## src/rtl/mlp_train_sequencer_pkg.sv

```systemverilog
// Shared fixed-point types, state encoding and threshold helpers used by the
// training sequencer and the MLP core.
package Common;
  localparam int SFP_W    = 16;
  localparam int SFP_FRAC = 8;

  typedef logic signed [SFP_W-1:0] sfp;

  localparam sfp ONE  = sfp'(1 << SFP_FRAC);
  localparam sfp HALF = sfp'(1 << (SFP_FRAC - 1));

  typedef enum logic [2:0] {
    IDLE, TR_ISSUE, TR_WAIT, EPOCH_END, INF_ISSUE, INF_WAIT
  } state_t;

  // Signed compare so negative activations never read as logic 1.
  function automatic logic above_half(sfp x);
    return x > HALF;
  endfunction

  function automatic sfp bit_to_sfp(logic b);
    return b ? ONE : '0;
  endfunction
endpackage

```

## src/rtl/mlp_train_sequencer_bit_sync.sv

```systemverilog
// Multi-flop synchroniser for asynchronous level inputs, one chain per bit.
module bit_sync #(
  parameter int WIDTH = 1,
  parameter int DEPTH = 2
) (
  input  logic             clk,
  input  logic             rst,
  input  logic [WIDTH-1:0] d,
  output logic [WIDTH-1:0] q
);
  logic [DEPTH-1:0][WIDTH-1:0] sync_pipe;

  always_ff @(posedge clk or posedge rst) begin
    if (rst) begin
      sync_pipe <= '0;
    end else begin
      sync_pipe[0] <= d;
      for (int s = 1; s < DEPTH; s++) sync_pipe[s] <= sync_pipe[s-1];
    end
  end

  assign q = sync_pipe[DEPTH-1];
endmodule

```

## src/rtl/mlp_train_sequencer.sv

```systemverilog
// Drives an MLP core through training epochs over a fixed sample table, then
// streams synchronised pin values through it for continuous inference.
module mlp_train_sequencer import Common::*; #(
  parameter int INPUTS      = 2,
  parameter int OUTPUTS     = 1,
  parameter int SAMPLES     = 4,
  parameter int MAX_EPOCHS  = 10,
  parameter logic [SAMPLES*INPUTS-1:0]  SAMPLE_IN  = 8'b11_10_01_00,
  parameter logic [SAMPLES*OUTPUTS-1:0] SAMPLE_EXP = 4'b1000,
  parameter int EARLY_STOP  = 1,
  parameter int SYNC_STAGES = 2,
  localparam int EW = $clog2(MAX_EPOCHS + 1),
  localparam int CW = $clog2(SAMPLES + 1)
) (
  input  logic                   clk,
  input  logic                   rst,
  input  logic                   start,
  input  logic [INPUTS-1:0]      pins,
  output logic                   core_valid,
  input  logic                   core_ready,
  output sfp   [INPUTS-1:0]      core_values,
  output sfp   [OUTPUTS-1:0]     core_expected,
  output logic                   core_training,
  input  logic                   core_done,
  input  sfp   [OUTPUTS-1:0]     core_prediction,
  output logic [OUTPUTS-1:0]     pred_bits,
  output logic                   busy,
  output logic                   trained,
  output logic [EW-1:0]          epoch,
  output logic [CW-1:0]          epoch_correct
);
  localparam int IW = (SAMPLES > 1) ? $clog2(SAMPLES) : 1;

  state_t            state, state_nxt;
  logic [IW-1:0]     idx;
  logic [CW-1:0]     run_correct;
  logic              retrain_pend;
  sfp [INPUTS-1:0]   inf_vals;
  logic [INPUTS-1:0] pins_s;
  logic [INPUTS-1:0] in_row;
  logic [OUTPUTS-1:0] exp_row, hit, out_ok;
  logic [EW-1:0]     epoch_nxt;
  logic              last, stop, retrain;

  bit_sync #(.WIDTH(INPUTS), .DEPTH(SYNC_STAGES)) u_sync (
    .clk (clk),
    .rst (rst),
    .d   (pins),
    .q   (pins_s)
  );

  assign in_row  = INPUTS'(SAMPLE_IN >> (int'(idx) * INPUTS));
  assign exp_row = OUTPUTS'(SAMPLE_EXP >> (int'(idx) * OUTPUTS));

  // Per-output threshold lanes; a sample scores only if every lane agrees.
  for (genvar j = 0; j < OUTPUTS; j++) begin : g_out
    assign hit[j]    = above_half(core_prediction[j]);
    assign out_ok[j] = (hit[j] == exp_row[j]);
  end

  assign last      = (idx == IW'(SAMPLES - 1));
  assign epoch_nxt = epoch + EW'(1);
  assign stop      = (epoch_nxt == EW'(MAX_EPOCHS)) ||
                     ((EARLY_STOP != 0) && (run_correct == CW'(SAMPLES)));
  assign retrain   = retrain_pend | start;

  always_comb begin
    state_nxt     = state;
    core_valid    = 1'b0;
    core_training = 1'b0;
    busy          = 1'b0;
    core_values   = '0;
    core_expected = '0;
    unique case (state)
      IDLE:      if (start) state_nxt = TR_ISSUE;
      TR_ISSUE: begin
        core_valid = 1'b1;
        if (core_ready) state_nxt = TR_WAIT;
      end
      TR_WAIT:   if (core_done) state_nxt = last ? EPOCH_END : TR_ISSUE;
      EPOCH_END: state_nxt = stop ? INF_ISSUE : TR_ISSUE;
      INF_ISSUE: begin
        core_valid = 1'b1;
        if (core_ready) state_nxt = INF_WAIT;
      end
      INF_WAIT:  if (core_done) state_nxt = retrain ? TR_ISSUE : INF_ISSUE;
      default:   state_nxt = IDLE;
    endcase
    if (state inside {TR_ISSUE, TR_WAIT, EPOCH_END}) begin
      busy          = 1'b1;
      core_training = 1'b1;
      for (int i = 0; i < INPUTS; i++)  core_values[i]   = bit_to_sfp(in_row[i]);
      for (int j = 0; j < OUTPUTS; j++) core_expected[j] = bit_to_sfp(exp_row[j]);
    end else if (state inside {INF_ISSUE, INF_WAIT}) begin
      core_values = inf_vals;
    end
  end

  always_ff @(posedge clk or posedge rst) begin
    if (rst) begin
      state         <= IDLE;
      idx           <= '0;
      run_correct   <= '0;
      retrain_pend  <= 1'b0;
      inf_vals      <= '0;
      pred_bits     <= '0;
      trained       <= 1'b0;
      epoch         <= '0;
      epoch_correct <= '0;
    end else begin
      state <= state_nxt;
      unique case (state)
        IDLE: if (start) begin
          epoch       <= '0;
          idx         <= '0;
          run_correct <= '0;
        end
        TR_WAIT: if (core_done) begin
          if (&out_ok) run_correct <= run_correct + CW'(1);
          if (!last) idx <= idx + IW'(1);
        end
        EPOCH_END: begin
          epoch         <= epoch_nxt;
          epoch_correct <= run_correct;
          run_correct   <= '0;
          idx           <= '0;
          if (stop) trained <= 1'b1;
        end
        INF_ISSUE: if (start) retrain_pend <= 1'b1;
        INF_WAIT: begin
          if (core_done) begin
            pred_bits <= hit;
            if (retrain) begin
              retrain_pend <= 1'b0;
              epoch        <= '0;
              idx          <= '0;
              run_correct  <= '0;
            end
          end else if (start) begin
            retrain_pend <= 1'b1;
          end
        end
        default: ;
      endcase
      // Snapshot pins on entry so the offered vector holds until accepted.
      if (state_nxt == INF_ISSUE && state != INF_ISSUE)
        for (int i = 0; i < INPUTS; i++) inf_vals[i] <= bit_to_sfp(pins_s[i]);
    end
  end
endmodule

```

## config.mk

```make
export PLATFORM = ihp-sg13g2
export DESIGN_NAME = mlp_train_sequencer
export DESIGN_NICKNAME = d
export VERILOG_FILES = /design/src/rtl/mlp_train_sequencer_pkg.sv /design/src/rtl/mlp_train_sequencer_bit_sync.sv /design/src/rtl/mlp_train_sequencer.sv
export SDC_FILE = /design/constraint.sdc
export NUM_CORES = 1
export LEC_CHECK = 0
export BUFFER_PORTS_ARGS = -buffer_cell sg13g2_buf_4
export CORE_UTILIZATION = 40
export CTS_CLUSTER_SIZE = 4
export DETAILED_ROUTE_END_ITERATION = 8
export PLACE_DENSITY = 0.72
export SYNTH_ARGS = -nofsm -noshare
export SYNTH_HDL_FRONTEND = slang
export SYNTH_SLANG_ARGS = --single-unit
```

## constraint.sdc

```tcl
create_clock -name clk -period 0.94 [get_ports clk]
set_input_delay 0.188 -clock clk [delete_from_list [all_inputs] [get_ports clk]]
set_output_delay 0.188 -clock clk [all_outputs]
set_load 0.02 [all_outputs]
```

# Yosys cells after proc, flatten, opt, wreduce, memory -nomap -nowiden
# Cells that the tools add are included.
# word_totals
ff_bits	54
in_bits	23
output_inout_bits	60
elab_cells	90
# classes
addsub	3
n_lt_le_gt_ge	1
n_eq_ne	18
shifts	2
muxes	39
n_bitwise	1
reduce_logical	14
# ops
op	count
$mux W32	2
$mux W9	6
$mux W3	12
$pmux W3 S6	1
$gt A16 B9 Y1 const B	1
$eq A3 B3 Y1 const B	4
$mux W2	6
$mux W4	3
$ne A2 B2 Y1 const B	6
$pmux W3 S4	1
$pmux W4 S3	1
$reduce_and A6 Y1	2
$pmux W2 S4	1
$shr A8 B3 Y2 const A	1
$eq A3 B2 Y1 const B	2
$ne A3 B3 Y1 const B	2
$reduce_and A2 Y1	3
$reduce_bool A3 Y1	2
$mux W1	5
$add A4 B1 Y4 const B	1
$eq A4 B4 Y1 const B	1
$reduce_and A4 Y1	1
$reduce_bool A4 Y1	1
$shr A4 B2 Y1 const A	1
other kinds (12)	12

# Logic depth before layout (Yosys ltp)
# Gate-level depths: netlist of the first run.
# depth
word_depth	7
ltp_mapped	6
ltp_nobuf	5

# By module
# A second synthesis of the first run with hierarchy kept.
# hier_totals
cells_unflattened	189
area_unflattened_um2	2699.6
# by_module_without_submodules
module	instances	cells_each	area_each_um2	seq_area_each_um2
mlp_train_sequencer	1	182	2481.8	979.8
bit_sync	1	7	217.7	196.0

# Worst setup path after synthesis of the first run
# OpenSTA, ideal clock, no wires.
# synth_path
path_kind	register -> register
startpoint	register epoch[0]
endpoint	register inf_vals[24] (netlist bit)
setup_time_ns	0.118
t_arrival_ns	0.945
required_ns	0.822
slack_ns	-0.123
path_stages_with_launch	6
n_path_buf	0
period_less_slack_ns	1.063
path_cell_list	dfrbpq_1 nor2b_2 a221oi_1 o21ai_1 nand4_1 mux2_1
# synth_via
elab_chain_cells	7
# synth_lines
item	line_no	text
start, declared	mlp_train_sequencer.sv:29	output logic [EW-1:0] epoch,
start signal, assigned	mlp_train_sequencer.sv:123	epoch <= epoch_nxt;
$add A4 B1 Y4	mlp_train_sequencer.sv:62	assign epoch_nxt = epoch + EW'(1);
$eq A4 B4 Y1	mlp_train_sequencer.sv:63	assign stop = (epoch_nxt == EW'(MAX_EPOCHS)) ||
$logic_or A1 B1 Y1	mlp_train_sequencer.sv:63	
$mux W3	mlp_train_sequencer.sv:81	EPOCH_END: state_nxt = stop ? INF_ISSUE : TR_ISSUE;
$pmux W3 S6	mlp_train_sequencer.sv:74	unique case (state)
$eq A3 B3 Y1	mlp_train_sequencer.sv:146	if (state_nxt == INF_ISSUE && state != INF_ISSUE)
$logic_and A1 B1 Y1	mlp_train_sequencer.sv:146	
end signal, assigned	mlp_train_sequencer.sv:105	inf_vals <= '0;
end, declared	mlp_train_sequencer.sv:38	sfp [INPUTS-1:0] inf_vals;
# Every way passes these cells.
# A chain may end at the register's enable or synchronous reset.

# Worst setup path in the final report of the first run
# layout_path
startpoint	register state[1]
endpoint	register inf_vals[8] (netlist bit)
# layout_via
elab_chain_cells	4
word_cells_on_any_way	15
classes_between	7 x eq/ne; 6 x mux; 2 x reduce/logical
# layout_lines
item	line_no	text
start, declared	mlp_train_sequencer.sv:34	state_t state, state_nxt;
start signal, assigned	mlp_train_sequencer.sv:111	state <= state_nxt;
$eq A3 B3 Y1 (tied with other cells)	mlp_train_sequencer.sv:74	
$pmux W3 S6	mlp_train_sequencer.sv:74	
$eq A3 B3 Y1	mlp_train_sequencer.sv:146	
$logic_and A1 B1 Y1 *	mlp_train_sequencer.sv:146	
# Mark *: on every way between the ends. The rest lies on a longest branch, timed or not.

==> flow_summary.yaml, run 1 <==
place:
  gp_congestion: 0.5593
  place_area_mm2: 0.003692
  pre_cts_slack_ns: -0.1212
  numPortBuffers: 37
  dp_hpwl_um: 5373
cells_and_area:
  area_growth_pct: 47.96
  nets: 328
  multiInputGateArea_mm2: 0.001241
  final_cell_mix: "50 x buf_1, 45 x tielo, 38 x buf_4"
  regArea_mm2: 0.001188
  post-route-util: 0.6284
  num_antenna_cells: 0
  final_common_cell: "buf_1"
  drive_gt1_frac: 0.3180
  fillers: 360
  stdcell_area_mm2: 0.004142
setup_path:
  cp.required_ns: 1.02
  crit_path_end_kind: "flop"
  crit_type: "flop to flop"
  arrival_ns: 1.13
  max_stage_delay_ns: 0.20
  cp_slowest_cell: "dfrbpq_2"
  crit_chain: "buf_8 > buf_16 > inv_8 > a221oi_1 > o21ai_1 > nand4_1 > mux2_1"
  worstSetupStartpointType: "flop"
  path_max_fanout: 7
floorplanning:
  die-area_mm2: 0.01408
  rows: 21
  nWellTaps: 0
  die_w_um: 118.7
  num_io_pins: 83
  core_area_mm2: 0.006592
  die_h_um: 118.7
  initial_core_util: 0.4247
detailed_routing:
  drtIter0Drc: 124
  drcViolationCount: 0
  wire_per_inst_um: 22.12
  viasPerCell: 4.957
  first_pass_iters: 4
  wirelength_um: 6747
  drt.antenna.violating_nets: 0
  routed-wl-metal4_um: 294
  wl_metal3_um: 2757
  vias: 1512
  wirelength_metal2_um: 3680
outcome:
  violations: "negative setup slack"
  status: "finished, violations left"
synthesis:
  yosysSeqAreaShare: 0.4200
  synth-compound-area-share: 0.1432
  synth-xor-area-share: 0.005185
  synth_cells: 201
  ys_warn_count: 1
  syn-cell-area_mm2: 0.002800
  synth_simple_gate_area_share: 0.2314
  dominantRegCellSynth: "dfrbpq_1"
  synth_cell_types: 32
  synth_comb_area_leader: "simple AND/OR/NAND/NOR gates"
  muxShareOfSynthArea: 0.03241
  synth-seq-cells: 24
  syn_area_per_cell_um2: 13.93
clock_network:
  cts_made_buffers: 5
  cts_tree: "built"
  path_clk_slew_ns: 0.04
  cts-root-buf: "buf_4"
  cts.sinks: 24
  htree_levels: 2
  cts.path.max_buffers: 2
  clock_latency_ns: 0.19
global_routing:
  gr-total-overflow: 0
  antenna_found_initial: 0
  grt_usage: 0.06591
  grt_pass1_wl_um: 10300
  grt_pass1_vias: 1584
  grt_max_degree: 9
timing:
  slew_viol_final: 0
  fin_tns_setup_ns: -0.8977
  hold_viol_final: 0
  fmax_mhz: 951.8
  slew_headroom: 0.9139
  fin_crit_sh: 1.118
  fin_worst_skew_ns: 0.007692
  worst_slack_ns: -0.1106
  drv_fanout: 0
  tightest_slew_ns: 0.2159
  rsz0062_at_grt: "yes"
  min_period_ns: 1.051
  setup_viol: 18
power:
  total_power_mw: 4.613
  p_leak_nw: 181.9
  ir_drop_mv: 10.39
  power_density_mw_per_mm2: 1114
job:
  drv_cap: 0
hold_path:
  hold_path_class: "primary input to flop"
layer usage:
layer | track usage | share of wire | vias up
Metal1 | - | - | 813
Metal3 | 0.1013 | 0.41 | 58
Metal4 | 0.002359 | 0.044 | 4
Metal2 | 0.1685 | 0.55 | 637
Metal5 | 0 | 0.0021 | -
flip-flops by register name, indices dropped and copies added, names as in the netlist:
name,cells
epoch_correct,3
idx,2
state,3
run_correct,3
pred_bits,1
epoch,4
u_sync.q,2
u_sync.sync_pipe,2
inf_vals,2
retrain_pend,1
trained,1
timing repair:
action | 4_1_cts | 5_1_grt
hold buffers | 0 | 0
resized for setup | 29 | 13
endpoints found under the setup margin | 22 | 22
pin swaps | 11 | 11
setup buffers | 13 | 5
kinds of logic (layout without fill, tap and decap cells):
group,after synthesis,in the layout
flip-flops,24,24
XOR/XNOR,1,1
AND/OR/NAND/NOR,68,68
multiplexers,5,5
AO/OA/AOI/OAI,40,40
buffers and inverters,62,122
other,1,45
final cells by class:
| cell class | instances | share of cell area |
|---|---|---|
| Timing Repair Buffer | 102 | 0.2930 |
| Tie cell | 45 | 0.07884 |
| Clock buffer | 7 | 0.02102 |
| Inverter | 13 | 0.02059 |
| Multi-Input combinational cell | 114 | 0.2996 |
| Sequential cell | 24 | 0.2869 |
critical path, delay by kind of cell (launching register included):
family | cells | cell delay, ns
muxes | 1 | 0.18
AOI/OAI and AO/OA | 2 | 0.19
buffers and inverters | 3 | 0.18
and+or+nand+nor | 1 | 0.19
DFF | 1 | 0.20
per-stage QoR:
stage / hold WS (ns) / std cells
after detailed placement: 0.1842 / 282
final: 0.08391 / 305
after global routing: 0.06658 / 305
after floorplan: 0.1836 / 245
after global placement: 0.1853 / 282
after CTS: 0.07682 / 300
Yosys cell counts, types with 2 or more instances:
cell,n,area [um2]
and2_1,2,18.14
a21oi_1,9,81.65
or2_1,5,45.36
buf_4,2,29.03
nor2b_2,3,38.10
a21o_1,2,25.40
buf_1,46,333.8
mux2_1,5,90.72
a221oi_1,2,29.03
nand4_1,4,43.55
nor2b_1,2,18.14
dfrbpq_1,24,1176
or4_1,2,29.03
nor4_2,2,43.55
nor2_1,10,72.58
nand2b_1,8,72.58
a22oi_1,5,54.24
nor2_2,3,32.66
nand3_1,4,36.29
nand2_1,12,87.09
a21oi_2,2,29.03
inv_1,12,65.32
o21ai_1,20,181.4
nor3_1,7,63.50
final timing paths:
| path | endpoint | from | slack (ns) | cells after the start |
|---|---|---|---|---|
| worst max-delay path | inf_vals[8]$_DFFE_PP0P_ | state[1]$_DFF_PP0_ | -0.11 | 7 |
| worst min-delay path | u_sync.sync_pipe[0]$_DFF_PP0_ | pins[0] | 0.08 | 1 |
| worst max register to register | inf_vals[8]$_DFFE_PP0P_ | state[1]$_DFF_PP0_ | -0.11 | 7 |
| worst min register to register | u_sync.q[1]$_DFF_PP0_ | u_sync.sync_pipe[1]$_DFF_PP0_ | 0.19 | 0 |
| max in group asynchronous | epoch[2]$_DFFE_PP0P_ | rst | 0.42 | 3 |
| min in group asynchronous | idx[1]$_DFFE_PP0P_ | rst | 0.37 | 2 |
report_power, final:
part | total (mW) | internal, mW | switching, mW
clock | 0.432 | 0.220 | 0.212
combinational | 2.27 | 1.20 | 1.07
sequential | 1.91 | 1.78 | 0.126
total | 4.61 | 3.20 | 1.41
Note: power is estimated with default switching activity, not from simulation.
==> run 2, diff against run 1 <==
PLACE_DENSITY = 0.73   (was 0.72)
SYNTH_HIERARCHICAL = 1   (was not set)
==> run 2 against run 1 <==
The flow still finishes with violations (negative setup slack). Register-to-register slack improved by 0.02 ns. Critical path type unchanged. Clock skew shrank 0.0019 ns. Highest routed layer is now Metal4. Sequential share of layout area grew 1.6 points. Worst setup slack improved by 0.020 ns. Critical path depth unchanged.
==> flow_summary.yaml, run 2 <==
outcome:
  status: "finished, violations left"
  violations: "negative setup slack"
synthesis:
  muxShareOfSynthArea: 0.06049
  synth_cell_types: 31
  synth_simple_gate_area_share: 0.1942
  synth-xor-area-share: 0.01613
  synth_area_leaders: "dfrbpq_1 44%, buf_1 13%, mux2_1 6.0%"
  ys_warn_count: 4
  syn-cell-area_mm2: 0.002700
  ys_top_cells_by_count: "49 x buf_1, 24 x dfrbpq_1, 14 x nor2_1"
  synth-seq-cells: 24
  yosysTopAreaCellShare: 0.4355
  yosys.area.top_type: "dfrbpq_1"
  syn_area_per_cell_um2: 14.28
  synth_comb_area_leader: "simple AND/OR/NAND/NOR gates"
  dominantRegCellSynth: "dfrbpq_1"
  yosysSeqAreaShare: 0.4355
  synth-compound-area-share: 0.1148
  synth_cells: 189
  yosysMostFrequentCell: "buf_1"
clock_network:
  path_clk_slew_ns: 0.05
  cts-root-buf: "buf_4"
  htree_levels: 2
  cts_made_buffers: 5
  cts.path.max_buffers: 2
  cts_tree: "built"
  ctsHoldBuffers: 0
  clock_latency_ns: 0.19
  cts.sinks: 24
hold_path:
  whs_endpoint: "u_sync/sync_pipe[1]$_DFF_PP0_"
  worstHoldPathCells: 1
  min_from: "pins[1]"
  hold_path_class: "primary input to flop"
setup_path:
  r2r_slack_ns: -0.09
  crit_type: "flop to flop"
  r2r_cells: 7
  cp.required_ns: 1.02
  reg2reg_from: "state[2]$_DFF_PP0_"
  r2r-end: "run_correct[2]$_DFFE_PP0P_"
  path_max_fanout: 4
  crit_path_end_kind: "flop"
  worstSetupStartpointType: "flop"
  arrival_ns: 1.11
timing:
  slew_headroom: 0.9123
  worst_slack_ns: -0.09084
  fin_worst_skew_ns: 0.005810
  holdWs_ns: 0.07563
  hold_viol_final: 0
  slew_viol_final: 0
  tightest_slew_ns: 0.2198
  rsz0062_at_grt: "yes"
  min_period_ns: 1.031
  setup_viol: 17
  fmax_mhz: 970.1
  fin_crit_sh: 1.097
  drv_fanout: 0
place:
  numPortBuffers: 37
  gp_congestion: 0.5966
  dp_cells: 264
  dp_hpwl_um: 4930
detailed_routing:
  first_pass_iters: 4
  wl_metal3_um: 2877
  routed-wl-metal4_um: 91
  wirelength_um: 6276
  wire_per_inst_um: 21.94
  top_layer_used: "Metal4"
  drtIter0Drc: 59
  viasPerCell: 4.864
  wirelength_metal2_um: 3307
  vias: 1391
  drt.antenna.violating_nets: 0
  drcViolationCount: 0
global_routing:
  grt_max_degree: 9
  grt_usage: 0.06254
  antenna_found_initial: 0
  gr-total-overflow: 0
  grt_pass1_vias: 1499
  grt_pass1_wl_um: 9626
floorplanning:
  core_area_mm2: 0.006477
  die-area_mm2: 0.01373
  initial_core_util: 0.4168
  die_w_um: 117.2
  rows: 21
  die_h_um: 117.2
  num_io_pins: 83
  nWellTaps: 0
job:
  drv_cap: 0
cells_and_area:
  nets: 308
  num_antenna_cells: 0
  largest_reg_flops: 4
  area_growth_pct: 44.89
  final_common_cell: "buf_1"
  regMostFlops: "epoch"
  layoutNonFillerInstCount: 286
  drive_gt1_frac: 0.2937
  fillers: 364
  final_cell_mix: "46 x buf_1, 45 x tielo, 39 x buf_4"
power:
  p_leak_nw: 183.9
  ir_drop_mv: 9.591
  power_density_mw_per_mm2: 1044
## run 2: cell types whose count changed in the layout (fill, tap and decap cells not counted), sizes merged, moves of 3 or more
cell	before	now
nor4	3	6
nand2	13	10
or2	5	1
mux2	5	9
o21ai	20	11
buf	109	105
nand4	4	1
a21oi	11	7
nand2b	8	2
## run 2: timing repair
action / in CTS / in global routing
setup buffers: 11 / 4
pin swaps: 12 / 12
resized for setup: 18 / 16
setup endpoints to repair: 20 / 25
## run 2: worst max path at each step
stage,start,to,slack (ns),depth (start not counted)
3_5_place_dp,core_prediction[3],run_correct[0]$_DFFE_PP0P_,-0.19,6
5_1_grt,state[2]$_DFF_PP0_,run_correct[2]$_DFFE_PP0P_,-0.16,7
2_1_floorplan,state[1]$_DFF_PP0_,run_correct[0]$_DFFE_PP0P_,-0.04,6
4_1_cts,state[2]$_DFF_PP0_,core_values[24],-0.06,5
3_3_place_gp,core_prediction[3],run_correct[2]$_DFFE_PP0P_,-0.15,6
6_report,state[2]$_DFF_PP0_,run_correct[2]$_DFFE_PP0P_,-0.09,7
## run 2: layer usage
layer	GRT usage	up-vias
Metal5	0	-
Metal4	0	0
Metal3	0.1021	18
Metal2	0.1547	615
Metal1	-	758
## run 2: logic make-up after synthesis
kind of cell	after synthesis
AOI/OAI and AO/OA	30
xor gates and xnor gates	3
buffers and inverters	64
DFF	24
muxes	9
other	1
and+or+nand+nor	58
## run 2: metrics by stage
| stage | util | worst slack, ns | instance area, um2 | TNS [ns] | power [mW] |
|---|---|---|---|---|---|
| 2_1_floorplan | - | -0.03928 | 3034 | -0.1434 | 2.713 |
| 3_3_place_gp | 0.5420 | -0.1542 | 3511 | -0.8513 | 3.258 |
| 3_5_place_dp | 0.5420 | -0.1915 | 3511 | -1.102 | 3.280 |
| 4_1_cts | 0.5857 | -0.06428 | 3794 | -0.6737 | 3.917 |
| 5_1_grt | 0.6039 | -0.1550 | 3912 | -2.014 | 4.302 |
| 6_report | 0.6039 | -0.09084 | 3912 | -0.7709 | 4.084 |
## run 2: layout make-up
type                            count  area [um2]  area share
Multi-Input combinational cell    100        1116      0.2853
Sequential cell                    24        1185      0.3029
Inverter                           12       72.58     0.01855
Timing Repair Buffer               97        1118      0.2857
Tie cell                           45       326.6     0.08349
Clock buffer                        8       94.35     0.02412
## run 2: worst max-delay path: stages (launching register included)
cell and delay [ns]:
dfrbpq_2 0.21, buf_1 0.09, nor2b_2 0.07, nand3_1 0.11
buf_4 0.11, nor4_2 0.12, nor2_2 0.07, mux2_1 0.13
## run 2: where the power goes
part,switching [mW],total (mW),internal [mW]
Combinational,0.867,1.76,0.890
Clock,0.219,0.451,0.232
Sequential,0.106,1.88,1.77
==> run 3, diff against run 2 <==
SKIP_LAST_GASP = 1   (was not set)
==> run 3 against run 2 <==
Register-to-register slack hardly changed. Largest cell class unchanged. Critical path type unchanged. Cell count is 0.35% higher. Power is 0.64% higher. Highest routed layer unchanged. Largest power group unchanged. Global-route usage hardly changed. Sequential power hardly changed. The run still ends with negative setup slack unresolved. Routed wire length is 0.73% higher. Core utilization is 0.39 points higher. Maximum frequency is 0.52% higher. Clock-buffer cell count stayed put. Flip-flop and latch count stayed put.
==> flow_summary.yaml, run 3 (synthesis gave the netlist of run 2 again) <==
detailed_routing:
  drt.antenna.violating_nets: 0
  wirelength_um: 6322
  first_pass_iters: 4
  wire_per_inst_um: 22.03
  viasPerCell: 4.882
  wl_metal3_um: 2871
  drtIter0Drc: 57
  wirelength_metal2_um: 3328
  routed-wl-metal4_um: 122
  vias: 1401
  drcViolationCount: 0
timing:
  min_period_ns: 1.025
  setup_viol: 18
  fin_worst_skew_ns: 0.005841
  slew_viol_final: 0
  rsz0062_at_grt: "yes"
  fmax_mhz: 975.1
  worst_slack_ns: -0.08550
  fin_crit_sh: 1.091
  tightest_slew_ns: 0.2198
  slew_headroom: 0.9123
  drv_fanout: 0
  hold_viol_final: 0
global_routing:
  grt_max_degree: 9
  grt_pass1_wl_um: 9597
  grt_usage: 0.06239
  gr-total-overflow: 0
  antenna_found_initial: 0
  grt_pass1_vias: 1491
clock_network:
  cts-root-buf: "buf_4"
  cts.sinks: 24
  htree_levels: 2
  cts_made_buffers: 5
  path_clk_slew_ns: 0.05
  ctsHoldBuffers: 0
  clock_latency_ns: 0.19
  cts_tree: "built"
  cts.path.max_buffers: 2
setup_path:
  cp_slowest_cell: "dfrbpq_2"
  crit_chain: "buf_1 > nor2b_2 > nand3_1 > buf_4 > nor4_2 > nor2_2 > mux2_1"
  arrival_ns: 1.10
  crit_family: "simple AND/OR/NAND/NOR gates"
  crit_type: "flop to flop"
  path_max_fanout: 4
  path_buf_inv: 2
  cp.required_ns: 1.01
  max_stage_delay_ns: 0.21
  crit_path_end_kind: "flop"
  worstSetupStartpointType: "flop"
floorplanning:
  die_h_um: 117.2
  rows: 21
  die-area_mm2: 0.01373
  core_area_mm2: 0.006477
  die_w_um: 117.2
  initial_core_util: 0.4168
  num_io_pins: 83
  nWellTaps: 0
power:
  p_leak_nw: 182.2
  power_density_mw_per_mm2: 1044
  total_power_mw: 4.110
  ir_drop_mv: 9.597
cells_and_area:
  area_growth_pct: 45.83
  layoutNonFillerInstCount: 287
  largest_reg_flops: 4
  nets: 309
  final_common_cell: "buf_1"
  regMostFlops: "epoch"
  num_antenna_cells: 0
  final_cell_mix: "47 x buf_1, 45 x tielo, 39 x buf_4"
  drive_gt1_frac: 0.2997
outcome:
  violations: "negative setup slack"
  status: "finished, violations left"
job:
  drv_cap: 0
place:
  dp_cells: 264
  numPortBuffers: 37
  dp_hpwl_um: 4930
  gp_congestion: 0.5966
hold_path:
  hold_path_class: "primary input to flop"
-- run 3: cell count changes in the layout (fill, tap and decap cells not counted) --
| cell | before | now |
|---|---|---|
| nor4_1 | 4 | 3 |
| nor3_1 | 6 | 5 |
| nor3_2 | 2 | 3 |
| buf_1 | 46 | 47 |
| nor4_2 | 2 | 3 |
-- run 3: power breakdown --
| part | internal [mW] | total (mW) | switching (mW) |
|---|---|---|---|
| combinational | 0.901 | 1.78 | 0.884 |
| sequential | 1.77 | 1.88 | 0.106 |
| clock | 0.232 | 0.450 | 0.218 |
| total | 2.90 | 4.11 | 1.21 |
-- run 3: area by class of cell --
type | instances | area, um2
repair buffers | 98 | 1125
fillers | 364 | 2540
flip-flops and latches | 24 | 1185
clock buffers | 8 | 94.35
inverters | 12 | 72.58
multi-input cells | 100 | 1134
tie cells | 45 | 326.6
-- run 3: stage by stage --
stage	cell area [um2]	setup slack, ns	hold slack, ns	TNS, ns	utilization
floorplan	3034	-0.03928	0.1836	-0.1434	-
global placement	3511	-0.1542	0.1841	-0.8513	0.5420
detailed placement	3511	-0.1915	0.1848	-1.102	0.5420
CTS	3794	-0.06428	0.07076	-0.6800	0.5857
global route	3937	-0.1550	0.06171	-2.154	0.6078
finish	3937	-0.08550	0.07672	-0.8729	0.6078
-- run 3: worst paths after layout --
check	from	end	slack (ns)	cells past startpoint
min in group asynchronous	rst	u_sync/sync_pipe[0]$_DFF_PP0_	0.22	2
min reg2reg	u_sync/sync_pipe[1]$_DFF_PP0_	u_sync/q[1]$_DFF_PP0_	0.20	0
max reg2reg	state[2]$_DFF_PP0_	run_correct[2]$_DFFE_PP0P_	-0.09	7
max	state[2]$_DFF_PP0_	run_correct[2]$_DFFE_PP0P_	-0.09	7
max in group asynchronous	rst	epoch_correct[0]$_DFFE_PP0P_	0.43	3
min	pins[1]	u_sync/sync_pipe[1]$_DFF_PP0_	0.08	1
-- run 3: what timing repair did --
action,CTS,global route
setup buffers,11,5
setup endpoints to repair,20,25
gates resized for setup,18,18
pin swaps,11,12
-- run 3: per-layer routing --
metal	up-vias	GRT usage	part of all wire
Metal5	-	0	0
Metal4	0	0	0.019
Metal3	26	0.1016	0.45
Metal2	616	0.1547	0.53
Metal1	759	-	-
